$ cat config.mk
export PLATFORM = ihp-sg13g2
export DESIGN_NAME = ivs_dma_wr_inf_flat
export DESIGN_NICKNAME = d
export VERILOG_FILES = /design/src/rtl/ivs_dma_wr_inf_if.sv /design/src/rtl/ivs_dma_wr_inf.sv /design/src/flat_wrapper.sv
export SDC_FILE = /design/constraint.sdc
export NUM_CORES = 1
export LEC_CHECK = 0
export ABC_AREA = 0
export BUFFER_PORTS_ARGS = -buffer_cell sg13g2_buf_2
export CELL_PAD_IN_SITES_DETAIL_PLACEMENT = 1
export CELL_PAD_IN_SITES_GLOBAL_PLACEMENT = 1
export CORE_MARGIN = 20
export CORE_UTILIZATION = 30
export DETAILED_ROUTE_END_ITERATION = 10
export PLACE_DENSITY = 0.92
export SYNTH_ARGS = -nofsm -noshare
export SYNTH_HDL_FRONTEND = slang
export SYNTH_SLANG_ARGS = --single-unit
$ cat constraint.sdc
create_clock -name aclk -period 2 [get_ports aclk]
set_input_delay 0.3 -clock aclk [delete_from_list [all_inputs] [get_ports aclk]]
set_output_delay 0.3 -clock aclk [all_outputs]
set_load 0.03 [all_outputs]
$ cat src/rtl/ivs_dma_wr_inf_if.sv
// ---------------------------------------------------------------------------
// ivs_dma_wr_inf_if -- AXI-style write channel bundle (AW / W / B) between
// the DMA write arbiter and the memory fabric.
//   master : driven by the DMA (address, data, bready)
//   slave  : driven by the fabric (awready, wready, bvalid, bid, bresp)
// Parameter BDWD sets the data width; wstrb is BDWD/8 bits.
// ---------------------------------------------------------------------------
interface ivs_dma_wr_inf_if #(
    parameter int BDWD = 128
);
    logic                awvalid;
    logic                awready;
    logic [3:0]          awid;
    logic [31:0]         awaddr;
    logic [5:0]          awlen;
    logic [2:0]          awsize;
    logic [1:0]          awburst;
    logic                awlock;
    logic [3:0]          awcache;
    logic [2:0]          awprot;
    logic [3:0]          awqos;
    logic                wvalid;
    logic                wready;
    logic [BDWD-1:0]     wdata;
    logic [BDWD/8-1:0]   wstrb;
    logic                wlast;
    logic                bvalid;
    logic                bready;
    logic [3:0]          bid;
    logic [1:0]          bresp;

    modport master (
        output awvalid, awid, awaddr, awlen, awsize, awburst,
               awlock, awcache, awprot, awqos,
               wvalid, wdata, wstrb, wlast, bready,
        input  awready, wready, bvalid, bid, bresp
    );

    modport slave (
        input  awvalid, awid, awaddr, awlen, awsize, awburst,
               awlock, awcache, awprot, awqos,
               wvalid, wdata, wstrb, wlast, bready,
        output awready, wready, bvalid, bid, bresp
    );
endinterface

$ cat src/rtl/ivs_dma_wr_inf.sv
// ---------------------------------------------------------------------------
// ivs_dma_wr_inf -- three-port DMA write arbiter onto one AXI write channel.
// One burst outstanding: IDLE -> ADDR -> DATA -> RESP -> IDLE.
// Ports are granted round-robin, starting after the last completed port.
//
// Ports:
//   aclk, arst_n       clock, synchronous active-low reset
//   bus (master)       AW/W/B channel (see ivs_dma_wr_inf_if)
//   dwN_req            port N burst request, held until dwN_ack
//   dwN_base/dwN_len   port N burst address / beats-1
//   dwN_wdata          port N current data word
//   dwN_rd             pop strobe, same cycle as the accepted beat
//   dwN_ack            one-cycle pulse after the B handshake
//   dwN_err            pulse with dwN_ack on SLVERR/DECERR
//
// Build option: IVS_DMA_WR_BRESP_CHK_EN enables bresp checking on dwN_err;
// without it dwN_err is always 0 and bresp is ignored.
// ---------------------------------------------------------------------------
module ivs_dma_wr_inf #(
    parameter int BDWD  = 128,
    parameter int NPORT = 3
) (
    input  logic              aclk,
    input  logic              arst_n,
    ivs_dma_wr_inf_if.master  bus,

    input  logic              dw0_req,
    input  logic [31:0]       dw0_base,
    input  logic [5:0]        dw0_len,
    input  logic [BDWD-1:0]   dw0_wdata,
    output logic              dw0_rd,
    output logic              dw0_ack,
    output logic              dw0_err,

    input  logic              dw1_req,
    input  logic [31:0]       dw1_base,
    input  logic [5:0]        dw1_len,
    input  logic [BDWD-1:0]   dw1_wdata,
    output logic              dw1_rd,
    output logic              dw1_ack,
    output logic              dw1_err,

    input  logic              dw2_req,
    input  logic [31:0]       dw2_base,
    input  logic [5:0]        dw2_len,
    input  logic [BDWD-1:0]   dw2_wdata,
    output logic              dw2_rd,
    output logic              dw2_ack,
    output logic              dw2_err
);

    typedef enum logic [1:0] {S_IDLE, S_ADDR, S_DATA, S_RESP} state_t;

    state_t             state;
    logic [1:0]         gnt_q;
    logic [1:0]         rr_last;
    logic [31:0]        base_q;
    logic [5:0]         len_q;
    logic [5:0]         beat_cnt;
    logic               awvalid_q;
    logic               wvalid_q;
    logic               bready_q;
    logic [NPORT-1:0]   ack_q;
    logic [NPORT-1:0]   err_q;

    logic [NPORT-1:0]   req_m;
    logic [NPORT-1:0]   gnt_oh;
    logic [NPORT-1:0]   rd_v;
    logic [1:0]         nxt_gnt;
    logic [31:0]        nxt_base;
    logic [5:0]         nxt_len;
    logic [BDWD-1:0]    wdata_mux;
    logic               bresp_bad;
    logic               unused_bresp;

    // A port still sees its own req high in the cycle its ack pulses; mask it
    // so the finished burst is not granted a second time.
    assign req_m  = {dw2_req, dw1_req, dw0_req} & ~ack_q;
    assign gnt_oh = NPORT'(1) << gnt_q;

    // Round-robin: priority starts at the port after rr_last.
    always_comb begin
        nxt_gnt = 2'd0;
        case (rr_last)
            2'd0:    nxt_gnt = req_m[1] ? 2'd1 : (req_m[2] ? 2'd2 : 2'd0);
            2'd1:    nxt_gnt = req_m[2] ? 2'd2 : (req_m[0] ? 2'd0 : 2'd1);
            default: nxt_gnt = req_m[0] ? 2'd0 : (req_m[1] ? 2'd1 : 2'd2);
        endcase
    end

    always_comb begin
        nxt_base = dw0_base;
        nxt_len  = dw0_len;
        case (nxt_gnt)
            2'd1:    begin nxt_base = dw1_base; nxt_len = dw1_len; end
            2'd2:    begin nxt_base = dw2_base; nxt_len = dw2_len; end
            default: begin nxt_base = dw0_base; nxt_len = dw0_len; end
        endcase
    end

    // Data comes straight from the granted port; the port only advances after
    // dwN_rd, so wdata stays put while wready is low.
    always_comb begin
        case (gnt_q)
            2'd1:    wdata_mux = dw1_wdata;
            2'd2:    wdata_mux = dw2_wdata;
            default: wdata_mux = dw0_wdata;
        endcase
    end

`ifdef IVS_DMA_WR_BRESP_CHK_EN
    // SLVERR (10) and DECERR (11) both have bit 1 set.
    assign bresp_bad = bus.bresp[1];
`else
    assign bresp_bad = 1'b0;
`endif
    assign unused_bresp = ^bus.bresp;

    always_ff @(posedge aclk) begin
        if (!arst_n) begin
            state     <= S_IDLE;
            gnt_q     <= 2'd0;
            rr_last   <= 2'd2;
            base_q    <= '0;
            len_q     <= '0;
            beat_cnt  <= '0;
            awvalid_q <= 1'b0;
            wvalid_q  <= 1'b0;
            bready_q  <= 1'b0;
            ack_q     <= '0;
            err_q     <= '0;
        end else begin
            ack_q <= '0;
            err_q <= '0;
            case (state)
                S_IDLE: begin
                    if (|req_m) begin
                        gnt_q     <= nxt_gnt;
                        base_q    <= nxt_base;
                        len_q     <= nxt_len;
                        beat_cnt  <= '0;
                        awvalid_q <= 1'b1;
                        state     <= S_ADDR;
                    end
                end
                S_ADDR: begin
                    if (bus.awready) begin
                        awvalid_q <= 1'b0;
                        wvalid_q  <= 1'b1;
                        state     <= S_DATA;
                    end
                end
                S_DATA: begin
                    if (bus.wready) begin
                        if (beat_cnt == len_q) begin
                            wvalid_q <= 1'b0;
                            bready_q <= 1'b1;
                            state    <= S_RESP;
                        end else begin
                            beat_cnt <= beat_cnt + 6'd1;
                        end
                    end
                end
                S_RESP: begin
                    // Responses for other IDs are drained (bready stays high).
                    if (bus.bvalid && bus.bid == {2'b00, gnt_q}) begin
                        bready_q <= 1'b0;
                        ack_q    <= gnt_oh;
                        err_q    <= bresp_bad ? gnt_oh : '0;
                        rr_last  <= gnt_q;
                        state    <= S_IDLE;
                    end
                end
                default: state <= S_IDLE;
            endcase
        end
    end

    assign bus.awvalid = awvalid_q;
    assign bus.awid    = {2'b00, gnt_q};
    assign bus.awaddr  = base_q;
    assign bus.awlen   = len_q;
    assign bus.awsize  = 3'b100;
    assign bus.awburst = 2'b01;
    assign bus.awlock  = 1'b0;
    assign bus.awcache = 4'd0;
    assign bus.awprot  = 3'd0;
    assign bus.awqos   = 4'd0;
    assign bus.wvalid  = wvalid_q;
    assign bus.wdata   = wdata_mux;
    assign bus.wstrb   = '1;
    assign bus.wlast   = wvalid_q && (beat_cnt == len_q);
    assign bus.bready  = bready_q;

    assign rd_v = {NPORT{wvalid_q & bus.wready}} & gnt_oh;

    assign dw0_rd  = rd_v[0];
    assign dw1_rd  = rd_v[1];
    assign dw2_rd  = rd_v[2];
    assign dw0_ack = ack_q[0];
    assign dw1_ack = ack_q[1];
    assign dw2_ack = ack_q[2];
    assign dw0_err = err_q[0];
    assign dw1_err = err_q[1];
    assign dw2_err = err_q[2];

endmodule

$ cat src/flat_wrapper.sv
// flat-port wrapper written by rule: the top's interface ports become plain ports
module ivs_dma_wr_inf_flat 
#(
    parameter int BDWD  = 128,
    parameter int NPORT = 3
)
  (aclk, arst_n, dw0_req, dw0_base, dw0_len, dw0_wdata, dw0_rd, dw0_ack, dw0_err, dw1_req, dw1_base, dw1_len, dw1_wdata, dw1_rd, dw1_ack, dw1_err, dw2_req, dw2_base, dw2_len, dw2_wdata, dw2_rd, dw2_ack, dw2_err, bus_awvalid, bus_awid, bus_awaddr, bus_awlen, bus_awsize, bus_awburst, bus_awlock, bus_awcache, bus_awprot, bus_awqos, bus_wvalid, bus_wdata, bus_wstrb, bus_wlast, bus_bready, bus_awready, bus_wready, bus_bvalid, bus_bid, bus_bresp);
  ivs_dma_wr_inf_if #(.BDWD(BDWD)) bus_i ();
  input  logic aclk;
  input  logic arst_n;
  input  logic dw0_req;
  input  logic [31:0] dw0_base;
  input  logic [5:0] dw0_len;
  input  logic [BDWD-1:0] dw0_wdata;
  output logic dw0_rd;
  output logic dw0_ack;
  output logic dw0_err;
  input  logic dw1_req;
  input  logic [31:0] dw1_base;
  input  logic [5:0] dw1_len;
  input  logic [BDWD-1:0] dw1_wdata;
  output logic dw1_rd;
  output logic dw1_ack;
  output logic dw1_err;
  input  logic dw2_req;
  input  logic [31:0] dw2_base;
  input  logic [5:0] dw2_len;
  input  logic [BDWD-1:0] dw2_wdata;
  output logic dw2_rd;
  output logic dw2_ack;
  output logic dw2_err;
  output wire logic [$bits(bus_i.awvalid)-1:0] bus_awvalid;
  output wire logic [$bits(bus_i.awid)-1:0] bus_awid;
  output wire logic [$bits(bus_i.awaddr)-1:0] bus_awaddr;
  output wire logic [$bits(bus_i.awlen)-1:0] bus_awlen;
  output wire logic [$bits(bus_i.awsize)-1:0] bus_awsize;
  output wire logic [$bits(bus_i.awburst)-1:0] bus_awburst;
  output wire logic [$bits(bus_i.awlock)-1:0] bus_awlock;
  output wire logic [$bits(bus_i.awcache)-1:0] bus_awcache;
  output wire logic [$bits(bus_i.awprot)-1:0] bus_awprot;
  output wire logic [$bits(bus_i.awqos)-1:0] bus_awqos;
  output wire logic [$bits(bus_i.wvalid)-1:0] bus_wvalid;
  output wire logic [$bits(bus_i.wdata)-1:0] bus_wdata;
  output wire logic [$bits(bus_i.wstrb)-1:0] bus_wstrb;
  output wire logic [$bits(bus_i.wlast)-1:0] bus_wlast;
  output wire logic [$bits(bus_i.bready)-1:0] bus_bready;
  input wire logic [$bits(bus_i.awready)-1:0] bus_awready;
  input wire logic [$bits(bus_i.wready)-1:0] bus_wready;
  input wire logic [$bits(bus_i.bvalid)-1:0] bus_bvalid;
  input wire logic [$bits(bus_i.bid)-1:0] bus_bid;
  input wire logic [$bits(bus_i.bresp)-1:0] bus_bresp;
  assign bus_awvalid = bus_i.awvalid;
  assign bus_awid = bus_i.awid;
  assign bus_awaddr = bus_i.awaddr;
  assign bus_awlen = bus_i.awlen;
  assign bus_awsize = bus_i.awsize;
  assign bus_awburst = bus_i.awburst;
  assign bus_awlock = bus_i.awlock;
  assign bus_awcache = bus_i.awcache;
  assign bus_awprot = bus_i.awprot;
  assign bus_awqos = bus_i.awqos;
  assign bus_wvalid = bus_i.wvalid;
  assign bus_wdata = bus_i.wdata;
  assign bus_wstrb = bus_i.wstrb;
  assign bus_wlast = bus_i.wlast;
  assign bus_bready = bus_i.bready;
  assign bus_i.awready = bus_awready;
  assign bus_i.wready = bus_wready;
  assign bus_i.bvalid = bus_bvalid;
  assign bus_i.bid = bus_bid;
  assign bus_i.bresp = bus_bresp;
  ivs_dma_wr_inf #(.BDWD(BDWD), .NPORT(NPORT)) u_core (.aclk(aclk), .arst_n(arst_n), .bus(bus_i), .dw0_req(dw0_req), .dw0_base(dw0_base), .dw0_len(dw0_len), .dw0_wdata(dw0_wdata), .dw0_rd(dw0_rd), .dw0_ack(dw0_ack), .dw0_err(dw0_err), .dw1_req(dw1_req), .dw1_base(dw1_base), .dw1_len(dw1_len), .dw1_wdata(dw1_wdata), .dw1_rd(dw1_rd), .dw1_ack(dw1_ack), .dw1_err(dw1_err), .dw2_req(dw2_req), .dw2_base(dw2_base), .dw2_len(dw2_len), .dw2_wdata(dw2_wdata), .dw2_rd(dw2_rd), .dw2_ack(dw2_ack), .dw2_err(dw2_err));
endmodule
# Word level (Yosys, flattened, before mapping)

Cells that the tools add are included.

Flip-flop bits (word level): 56
Bits in latches: 0
RAM bits: 0
Bits in read-only memories: 0
Logic and storage cells: 80
Memories kept: 0

$add $sub $neg: 1
Multipliers: 0
Divide/modulo/power cells: 0
$lt $le $gt $ge: 0
Equal/unequal tests: 16
Shift operators: 1
Mux-type cells: 31
Bitwise operators: 4
Reduce and logical (&&, ||, !) cells: 17

Operator list:

| kind                  | count |
|---|---|
| $pmux W128 S2         | 1 |
| $pmux W32 S2          | 1 |
| $pmux W6 S2           | 2 |
| $mux W2               | 10 |
| $mux W6               | 3 |
| $reduce_and A4 Y1     | 3 |
| $mux W1               | 9 |
| $eq A2 B1 Y1 const B  | 4 |
| $eq A2 B2 Y1 const B  | 4 |
| $pmux W2 S4           | 1 |
| $reduce_bool A2 Y1    | 4 |
| $add A6 B1 Y6 const B | 1 |
| $and A3 B3 Y3         | 2 |
| $eq A6 B6 Y1          | 1 |
| $ne A2 B1 Y1 const B  | 3 |
| $ne A2 B2 Y1 const B  | 3 |
| $pmux W1 S2           | 3 |
| $reduce_and A3 Y1     | 2 |
| $reduce_and A5 Y1     | 1 |
| $eq A4 B2 Y1          | 1 |
| $logic_not A2 Y1      | 2 |
| $pmux W2 S2           | 1 |
| $reduce_and A2 Y1     | 2 |
| $not A3 Y3            | 1 |
| 4 further kinds       | 5 |

# Logic depth before layout (Yosys ltp)

Gate-level depths: netlist (run 1).

Depth in word-level cells: 7
Mapped depth: 8
Mapped depth without buffers: 5

# Worst setup path before layout (run 1)

Ideal clock, no wire load.

Path type: reg2out
Start: reg u_core.gnt_q[1]
End: out bus_wdata[0]
Data arrival time: 1102 ps
Required time: 1700 ps
Slack: 598 ps
Stages on the path, launching flop included: 7
Path buffers: 3
Cell sequence: dfrbpq_1 > buf_1 > buf_2 > buf_1 > mux2_1 > nor2_1 > a21oi_1

Word-level cells in the longest chain between the ends: 2

RTL lines:

| what                                                | line                  | text |
|---|---|---|
| start: declaration                                  | ivs_dma_wr_inf.sv:55  | `logic [1:0] gnt_q;` |
| start signal: assignment                            | ivs_dma_wr_inf.sv:138 | `gnt_q <= nxt_gnt;` |
| $eq A2 B2 Y1 / $eq A2 B1 Y1 (equally long branches) | ivs_dma_wr_inf.sv:104 | `case (gnt_q)` |
| $pmux W128 S2 (*)                                   | ivs_dma_wr_inf.sv:104 |  |
| end: declaration                                    | flat_wrapper.sv:43    | `output wire logic [$bits(bus_i.wdata)-1:0] bus_wdata;` |

Every way passes the cells marked *; elsewhere a longest branch is shown, timed or not.

# Worst setup path in the final report (run 1)

Start: reg u_core.gnt_q[1]
End: out bus_wdata[11]

Same word-level chain as after synthesis.

==> metrics.md, run 1 <==
| Metric | Value |
|---|---|
| Pleak | 1330 nW |
| Fraction of layout cells with a size suffix above 1 | 37.6% |
| Die W | 252 um |
| Cts bufs inserted | 9 |
| CTS root buf | buf_8 |
| Max-Cap Viols | 0 |
| Area contributors post-synth | dfrbpq_1, mux2_1, o21ai_1 |
| Wire length per cell | 36.5 um |
| Most common cell in the netlist | o21ai_1 |
| Setup ws final | 0.199 ns |
| Post-synthesis cell count | 1,120 |
| Clock transition at path regs | 0.03 ns |
| Total grt overflow | 0 |
| Synth Warn # | 1 |
| Net switching power | 2.07 mW |
| Fin Setup TNS | 0 ns |
| Row count | 55 |
| Max Fclk | 555 MHz |
| Tot Pwr | 5.23 mW |
| Sequential element share of the synthesized area | 20.4% |
| Vias/cell | 5.83 |
| Max clock buf depth | 2 |
| Synthesized cell area | 13,400 um2 |
| Post-Syn Area per Cell | 12.0 um2 |
| Hold WC Path Type | primary input to register |
| Final period utilization | 90.0% |
| N_taps | 0 |
| Tot GR Track Use | 14.0% |
| # port buffers | 687 |
| Antenna Cells | 0 |
| Kind of critical path | register to output port |
| CTS tree | built |
| Max-fanout violation count | 0 |
| Multi-input logic area | 9430 um2 |
| Pwr per Cell Area | 250 nW/um2 |
| Worst-Skew Late Latency | 0.18 ns |
| Outcome | finished clean |
| Routability cong. | 0.726 |
| Net Sw Frac | 39.6% |
| Synth area leader | dfrbpq_1 |
| Post-synth top area share | 20.4% |
| Vias | 11,400 |
| Routed WL | 71,100 um |
| ANT nets after route | 0 |
| Clock power share | 11.8% |
| CTS Sinks | 56 |
| Filler Cell Count | 3,511 |
| Worst slew margin | 88.1% |
| Comb pwr share | 55.6% |
| #FFs+latches synth | 56 |
| I/O Pins | 728 |
| Fin. Hold Viols | 0 |
| Clk_skew | 0.00341 ns |
| Max Slew Vio Count | 0 |
| Worst-Margin Slew | 0.298 ns |
| Data required, critical path | 1.70 ns |
| Vias in the first global route | 11,400 |
| First-pass iteration count of the detailed router | 5 |
| Final min period | 1.80 ns |
| Starting density of the core | 30.6% |
| Worst setup EP type | output port |
| Post-CTS Hold Buffers | 0 |
| Setup crit start kind | register |
| Syn-to-layout area delta | 55.5% |
| FF/Latch Area | 2750 um2 |
| # DRC | 0 |
| Place WS | 0.266 ns |
| First-pass GRT wire length | 96,700 um |
| Peak fanout along the critical path | 8 |
| DRT iter0 DRCs | 900 |
| CORE AREA | 43,900 um2 |
| Post-DP HPWL | 64,400 um |
| Top post-synthesis cells by count | o21ai_1, a21oi_1, nor2_1 |
| RSZ-0062 raised after global routing | false |
| Synth Flop Type | dfrbpq_1 |
| Die Ht | 252 um |
| Largest net degree at the start of global routing | 9 |
| Nets@finish | 2,462 |
| Sequential power share | 32.6% |
| VDD IR max | 6710 uV |
| Arr. time, crit path | 1.50 ns |
| Yosys cell types | 35 |
| Internal | 3.15 mW |
| Initial antenna violation count | 0 |
| Die area | 63,300 um2 |
| H-tree level count | 3 |
| Setup violators final | 0 |
stage by stage:
stage                     cell area, um2  utilization (%)  instances  hold slack [ns]
after floorplan                    14100                -       1212            0.313
after global placement             20700             47.1       1939            0.277
after detailed placement           20700             47.1       1939            0.294
after CTS                          20900             47.6       1948            0.281
after global routing               20900             47.6       1948            0.275
final                              20900             47.6       1948            0.298
power by group through the flow:
stage	clock network, mW	logic [mW]	registers, mW
2_1_floorplan	0	1.58	1.79
3_3_place_gp	0	2.76	1.72
3_5_place_dp	0	2.87	1.72
4_1_cts	0.626	2.88	1.71
5_1_grt	0.662	3.09	1.72
6_report	0.616	2.91	1.70
cells by family (layout without fill, tap and decap cells):
| logic type | count (synthesis) | in the layout | synth area share, % |
|---|---|---|---|
| simple gates | 331 | 331 | 20.8 |
| buf+inv | 158 | 894 | 9.27 |
| xor+xnor | 8 | 8 | 0.864 |
| other cells | 2 | 94 | 0.108 |
| compound gates | 437 | 437 | 31.3 |
| mux | 128 | 128 | 17.3 |
| flops | 56 | 56 | 20.4 |
placed cells by master (no fill, tap or decap):
cell type  netlist  layout
buf_2           23     707
o21ai_1        217     217
a21oi_1        176     176
buf_1          124     164
nor2_1         143     143
nand2b_1       135     135
mux2_1         128     128
tiehi            1      74
dfrbpq_1        56      55
a221oi_1        43      43
tielo            1      20
buf_8            0      16
nand2_1         14      14
nand3_1          9       9
xnor2_1          6       6
inv_1            6       6
nor3_1           5       5
and3_1           4       4
and2_1           3       3
nor2b_1          3       3
nand4_1          2       2
xor2_1           2       2
or2_2            2       2
nand3b_1         2       2
nand2b_2         1       1
or4_1            1       1
or2_1            1       1
nor4_2           1       1
nor2_2           1       1
nor4_1           1       1
and4_1           1       1
a22oi_1          1       1
or4_2            1       1
or3_2            1       1
buf_4            4       1
dfrbpq_2         0       1
path summary, 6_finish.rpt:
check / endpoint / start / slack [ns] / cells after the start
setup / recovery: bus_wdata[11] / u_core.gnt_q[1] / 0.20 / 7
hold / removal: u_core.bus.awaddr[5] / dw1_base[5] / 0.30 / 3
setup reg to reg: u_core.ack_q[0] / u_core.gnt_q[1] / 0.42 / 6
hold reg to reg: u_core.bus.bready / u_core.bus.bready / 0.31 / 2
flip-flops by register name, summed over array words and instances (netlist names):
| name | flops |
|---|---|
| u_core.ack_q | 3 |
| u_core.beat_cnt | 6 |
| u_core.state | 2 |
| u_core.gnt_q | 2 |
| u_core.rr_last | 2 |
| u_core.bus.awlen | 6 |
| u_core.bus.awaddr | 32 |
| u_core.bus.awvalid | 1 |
| u_core.bus.wvalid | 1 |
| u_core.bus.bready | 1 |
cell type report:
class                      instances  share of cell area [%]
clock buffer                       9                    1.02
inverter                           6                   0.156
multi-input combinational        904                    45.2
sequential                        56                    13.1
tie                               94                    3.27
timing repair buffer             879                    37.3
critical path, stage by stage, from the launching register on:
cell and delay [ns]:
dfrbpq_2 0.29, buf_1 0.21, buf_1 0.23, buf_1 0.21, nand2b_1 0.10, o21ai_1 0.06, a21oi_1 0.09, buf_2 0.14
timing repair:
| action | CTS | global route |
|---|---|---|
| gates resized for setup | 0 | 1 |
| endpoints found under the setup margin | 0 | 7 |
| setup buffers | 0 | 0 |
routing by layer:
| metal | track usage, % | vias up | routed length (um) |
|---|---|---|---|
| Metal1 | - | 5527 | - |
| Metal2 | 33.9 | 5381 | 35500 |
| Metal3 | 22.2 | 446 | 31500 |
| Metal4 | 1.24 | 10 | 3920 |
| Metal5 | 0.149 | - | 277 |
Note: power is estimated with default switching activity, not from simulation.
==> inputs of run 2 (changes only) <==
Settings changed: CORE_ASPECT_RATIO set to 0.9, CTS_CLUSTER_DIAMETER set to 30, MAX_ROUTING_LAYER set to Metal4.
==> run 2 against run 1 <==
  * Total power decreased by 0.37%
  * Final cell count decreased by 0.72%
  * Worst setup slack improved by 0.063 ns
  * Combinational power about the same
==> metrics.md, run 2 (synthesis gave the netlist of run 1 again) <==
| Metric | Value |
|---|---|
| Tot GR Track Use | 19.7% |
| Final period utilization | 86.9% |
| Die Ht | 241 um |
| First-pass iteration count of the detailed router | 5 |
| Metal4 GRT Util | 1.96% |
| Kind of critical path | register to output port |
| Setup crit start kind | register |
| Post-CTS Hold Buffers | 0 |
| Critical path cell sequence | buf_8 -> buf_1 -> buf_1 -> buf_1 -> mux2_1 -> nor2_1 -> a21oi_1 -> buf_2 |
| Vias/cell | 5.91 |
| Syn-to-layout area delta | 54.1% |
| ANT nets after route | 0 |
| CP peak stage delay | 0.21 ns |
| H-tree level count | 3 |
| Tot Pwr | 5.21 mW |
| WHS Endpoint | u_core.bus.bready |
| GR peak layer | Metal2 |
| Clock transition at path regs | 0.03 ns |
| # DRC | 0 |
| Setup violators final | 0 |
| Pwr per Cell Area | 252 nW/um2 |
| Worst-Margin Slew | 0.300 ns |
| Worst slew margin | 88.0% |
| Cts bufs inserted | 9 |
| Total grt overflow | 0 |
| Worst-Skew Late Latency | 0.18 ns |
| Buf+Inv Stages, Crit Path | 5 |
| Commonest cells after routing, fill and taps aside | buf_2, o21ai_1, a21oi_1 |
| CP max-delay cell | buf_1 |
| Row count | 52 |
| Outcome | finished clean |
| Most common cell after layout, fill and taps aside | buf_2 |
| DRT iter0 DRCs | 760 |
| Multi-input logic area | 9430 um2 |
| Filler Cell Count | 3,600 |
| VDD IR max | 4360 uV |
| Post-CTS Resized | 0 |
| CP Depth | 8 |
| Metal2 Usage GRT | 34.3% |
| Vias | 11,400 |
| Clk_skew | 0.00450 ns |
| Internal | 3.13 mW |
| Pleak | 1310 nW |
| WHS Path Cells | 2 |
| Worst r2r src | u_core.ack_q[1] |
| Die area | 63,300 um2 |
| Arr. time, crit path | 1.44 ns |
| Max Slew Vio Count | 0 |
| Clock power share | 11.8% |
| Data required, critical path | 1.70 ns |
| RSZ-0062 raised after global routing | false |
| Hold WC Path Type | register to register |
| Final Core Density | 47.3% |
| Setup slack, reg-to-reg | 0.40 ns |
| Net Sw Frac | 39.8% |
| Routability cong. | 0.898 |
| Nets@finish | 2,448 |
| Max clock buf depth | 2 |
| FF/Latch Area | 2740 um2 |
| Peak fanout along the critical path | 8 |
| Hold_sp | u_core.bus.bready |
| Crit-path most repeated cell | buf_1 |
| Vias in the first global route | 11,300 |
| Metal3 usage | 22.1% |
| Max Fclk | 575 MHz |
| Setup ws final | 0.262 ns |
| Starting density of the core | 30.7% |
| Net switching power | 2.08 mW |
| N_taps | 0 |
| Post-DP HPWL | 65,600 um |
| CTS tree | built |
| Wire length per cell | 37.4 um |
| Fraction of layout cells with a size suffix above 1 | 37.4% |
| CORE AREA | 43,800 um2 |
| Max-fanout violation count | 0 |
| CTS Sinks | 56 |
| Sequential power share | 32.7% |
| CTS root buf | buf_8 |
| Place WS | 0.387 ns |
| Max reg flops | 32 |
| Worst setup EP type | output port |
| Max-Cap Viols | 0 |
| Routed WL | 72,200 um |
| I/O Pins | 728 |
| Setup Buffers After CTS | 0 |
| First-pass GRT wire length | 97,600 um |
| Die W | 263 um |
| # port buffers | 687 |
| R2R Path End | u_core.bus.awlen[4] |
| Fin. Hold Viols | 0 |
| Fin Setup TNS | 0 ns |
| Largest net degree at the start of global routing | 9 |
| Antenna Cells | 0 |
| Final min period | 1.74 ns |
| Reg2Reg Depth | 7 |
| Comb pwr share | 55.5% |
| Initial antenna violation count | 0 |
| CP delay by family, top | buffers and inverters |
==> run 2: through the flow <==
| stage | hold slack [ns] | cells | instance area, um2 |
|---|---|---|---|
| 4_1_cts | 0.280 | 1934 | 20700 |
| 3_5_place_dp | 0.280 | 1925 | 20500 |
| 2_1_floorplan | 0.313 | 1212 | 14100 |
| 3_3_place_gp | 0.279 | 1925 | 20500 |
| 5_1_grt | 0.279 | 1934 | 20700 |
| 6_report | 0.290 | 1934 | 20700 |
==> run 2: cell type report <==
| class | count | share of cell area [%] |
|---|---|---|
| tie | 94 | 3.30 |
| timing repair buffer | 865 | 36.7 |
| multi-input combinational | 904 | 45.6 |
| sequential | 56 | 13.3 |
| clock buffer | 9 | 1.03 |
| inverter | 6 | 0.158 |
==> run 2: how the worst max path moves through the flow <==
| stage | endpoint | slack, ns | start |
|---|---|---|---|
| finish | bus_wdata[61] | 0.26 | u_core.gnt_q[1] |
| global route | bus_wdata[23] | 0.13 | u_core.gnt_q[1] |
| CTS | bus_wdata[98] | 0.25 | u_core.gnt_q[1] |
| detailed placement | u_core.bus.awlen[0] | 0.39 | dw1_req |
| global placement | u_core.bus.awaddr[22] | 0.48 | dw1_req |
| floorplan | bus_wdata[0] | 0.60 | u_core.gnt_q[1] |
==> run 2: power by group through the flow <==
stage / clock network, mW / logic, mW / registers, mW
after floorplan: 0 / 1.58 / 1.79
after global placement: 0 / 2.75 / 1.71
after detailed placement: 0 / 2.85 / 1.72
after CTS: 0.621 / 2.86 / 1.70
after global routing: 0.667 / 3.07 / 1.71
final: 0.614 / 2.89 / 1.70
==> run 2: routing by layer <==
metal | routed length [um] | vias to the layer above
Metal5 | 0 | -
Metal4 | 4990 | 0
Metal3 | 31200 | 478
Metal2 | 36000 | 5441
Metal1 | - | 5505
==> run 2: tightest hold or removal path: stages, from the launching register on <==
cell,delay [ns]
dfrbpq_1,0.17
a21oi_1,0.05
nor2_1,0.03
==> inputs of run 3 (changes only) <==
Settings changed: CELL_PAD_IN_SITES_DETAIL_PLACEMENT 1 to 0.
==> run 3 against run 2 <==
  * First-iteration DRC count grew 17%
  * Critical path depth unchanged
  * Sequential share of layout area is the same
  * Register-to-register slack improved by 0.05 ns
  * Clock skew rose by 0.0014 ns
  * Critical path type unchanged
  * Largest power group unchanged
==> metrics.md, run 3 (synthesis gave the netlist of run 1 again) <==
| Metric | Value |
|---|---|
| Outcome | finished clean |
| Kind of critical path | register to output port |
| Die W | 263 um |
| Final period utilization | 86.1% |
| WL Metal4 | 3990 um |
| Metal3 WL | 30,100 um |
| Setup ws final | 0.279 ns |
| Antenna Cells | 0 |
| Net switching power | 2.02 mW |
| CTS Sinks | 56 |
| Internal | 3.13 mW |
| Worst setup EP type | output port |
| Clock power share | 11.8% |
| Commonest cells after routing, fill and taps aside | buf_2, o21ai_1, a21oi_1 |
| Pleak | 1540 nW |
| # DRC | 0 |
| Metal2 Usage GRT | 31.2% |
| Fin. Hold Viols | 0 |
| Critical path cell sequence | buf_8 -> buf_2 -> buf_2 -> buf_1 -> mux2_1 -> nor2_1 -> a21oi_1 -> buf_2 |
| Max-fanout violation count | 0 |
| Die Ht | 241 um |
| Setup violators final | 0 |
| VDD IR max | 3700 uV |
| Peak fanout along the critical path | 8 |
| Fin area | 20,700 um2 |
| Max reg flops | 32 |
| RSZ-0062 raised after global routing | false |
| Cell Area, Placed | 20,500 um2 |
| CTS tree | built |
| Arr. time, crit path | 1.42 ns |
| Cts bufs inserted | 9 |
| Net Sw Frac | 39.1% |
| Metal3 usage | 21.6% |
| N_taps | 0 |
| DRT Metal2 WL | 32,900 um |
| Final min period | 1.72 ns |
| Clock transition at path regs | 0.03 ns |
| CP max-delay cell | dfrbpq_1 |
| Die area | 63,300 um2 |
| Comb pwr share | 55.2% |
| Initial antenna violation count | 0 |
| Post-DP HPWL | 60,800 um |
| ANT nets after route | 0 |
| Routed WL | 66,900 um |
| I/O Pins | 728 |
| Worst slew margin | 87.8% |
| Setup Buffers After CTS | 0 |
| Data required, critical path | 1.70 ns |
| Most common cell after layout, fill and taps aside | buf_2 |
| Max-Cap Viols | 0 |
| Post-CTS Hold Buffers | 0 |
| Clk_skew | 0.00590 ns |
| H-tree level count | 3 |
| Nets@finish | 2,448 |
| Place WS | 0.417 ns |
| Syn-to-layout area delta | 54.1% |
| DRT iter0 DRCs | 887 |
| Routability cong. | 0.898 |
| # port buffers | 687 |
| First-pass GRT wire length | 90,200 um |
| Worst-Margin Slew | 0.307 ns |
| Row count | 52 |
| Setup crit start kind | register |
| Fraction of layout cells with a size suffix above 1 | 37.4% |
| Max Fclk | 581 MHz |
| Worst-Skew Late Latency | 0.18 ns |
| Fin Setup TNS | 0 ns |
| Pwr per Cell Area | 249 nW/um2 |
| Wire length per cell | 34.6 um |
| Starting density of the core | 30.7% |
| Crit-path most repeated cell | buf_2 |
| First-pass iteration count of the detailed router | 5 |
| Vias in the first global route | 10,900 |
| Metal4 GRT Util | 0.707% |
| CTS root buf | buf_8 |
| GR peak layer | Metal2 |
| Sequential power share | 33.0% |
| CORE AREA | 43,800 um2 |
| Hold WC Path Type | register to register |
| Setup slack, reg-to-reg | 0.45 ns |
| Max clock buf depth | 2 |
| Post-CTS Resized | 0 |
| Vias | 11,200 |
| Final hold slack | 0.291 ns |
| Tot Pwr | 5.15 mW |
| Max Slew Vio Count | 0 |
| Tot GR Track Use | 18.1% |
| Vias/cell | 5.79 |
| CP peak stage delay | 0.20 ns |
| Largest net degree at the start of global routing | 9 |
| Total grt overflow | 0 |
-- run 3: critical path, delay by kind of cell, from the launching register on --
family / cells / cell delay, ns
AOI/OAI and AO/OA: 1 / 0.05
and+or+nand+nor: 1 / 0.08
DFF: 1 / 0.20
muxes: 1 / 0.20
buffers and inverters: 5 / 0.72
-- run 3: final cells by class --
cell class,count,area (um2)
inverters,6,32.7
tie cells,94,682
repair buffers,865,7600
multi-input cells,904,9430
clock buffers,9,212
fillers,2825,23100
flip-flops and latches,56,2740
-- run 3: per-stage QoR --
stage	util, %	std cells
detailed placement	46.8	1925
global placement	46.8	1925
CTS	47.3	1934
global route	47.3	1934
floorplan	-	1212
finish	47.3	1934
-- run 3: final timing paths --
path | from | endpoint | cells after the start
max reg2reg | u_core.ack_q[1] | u_core.bus.awlen[0] | 7
min | u_core.bus.bready | u_core.bus.bready | 2
min reg2reg | u_core.bus.bready | u_core.bus.bready | 2
max | u_core.gnt_q[1] | bus_wdata[123] | 8
-- run 3: power groups by stage --
| stage | Combinational, mW | Sequential (mW) | Clock (mW) |
|---|---|---|---|
| after floorplan | 1.58 | 1.79 | 0 |
| after global placement | 2.75 | 1.71 | 0 |
| after detailed placement | 2.80 | 1.71 | 0 |
| after CTS | 2.81 | 1.70 | 0.623 |
| after global routing | 3.02 | 1.71 | 0.663 |
| final | 2.84 | 1.70 | 0.608 |
-- run 3: per-layer routing --
metal | up-vias | share of wire (%)
Metal5 | - | 0
Metal4 | 0 | 6.0
Metal2 | 5211 | 49
Metal1 | 5498 | -
Metal3 | 488 | 45
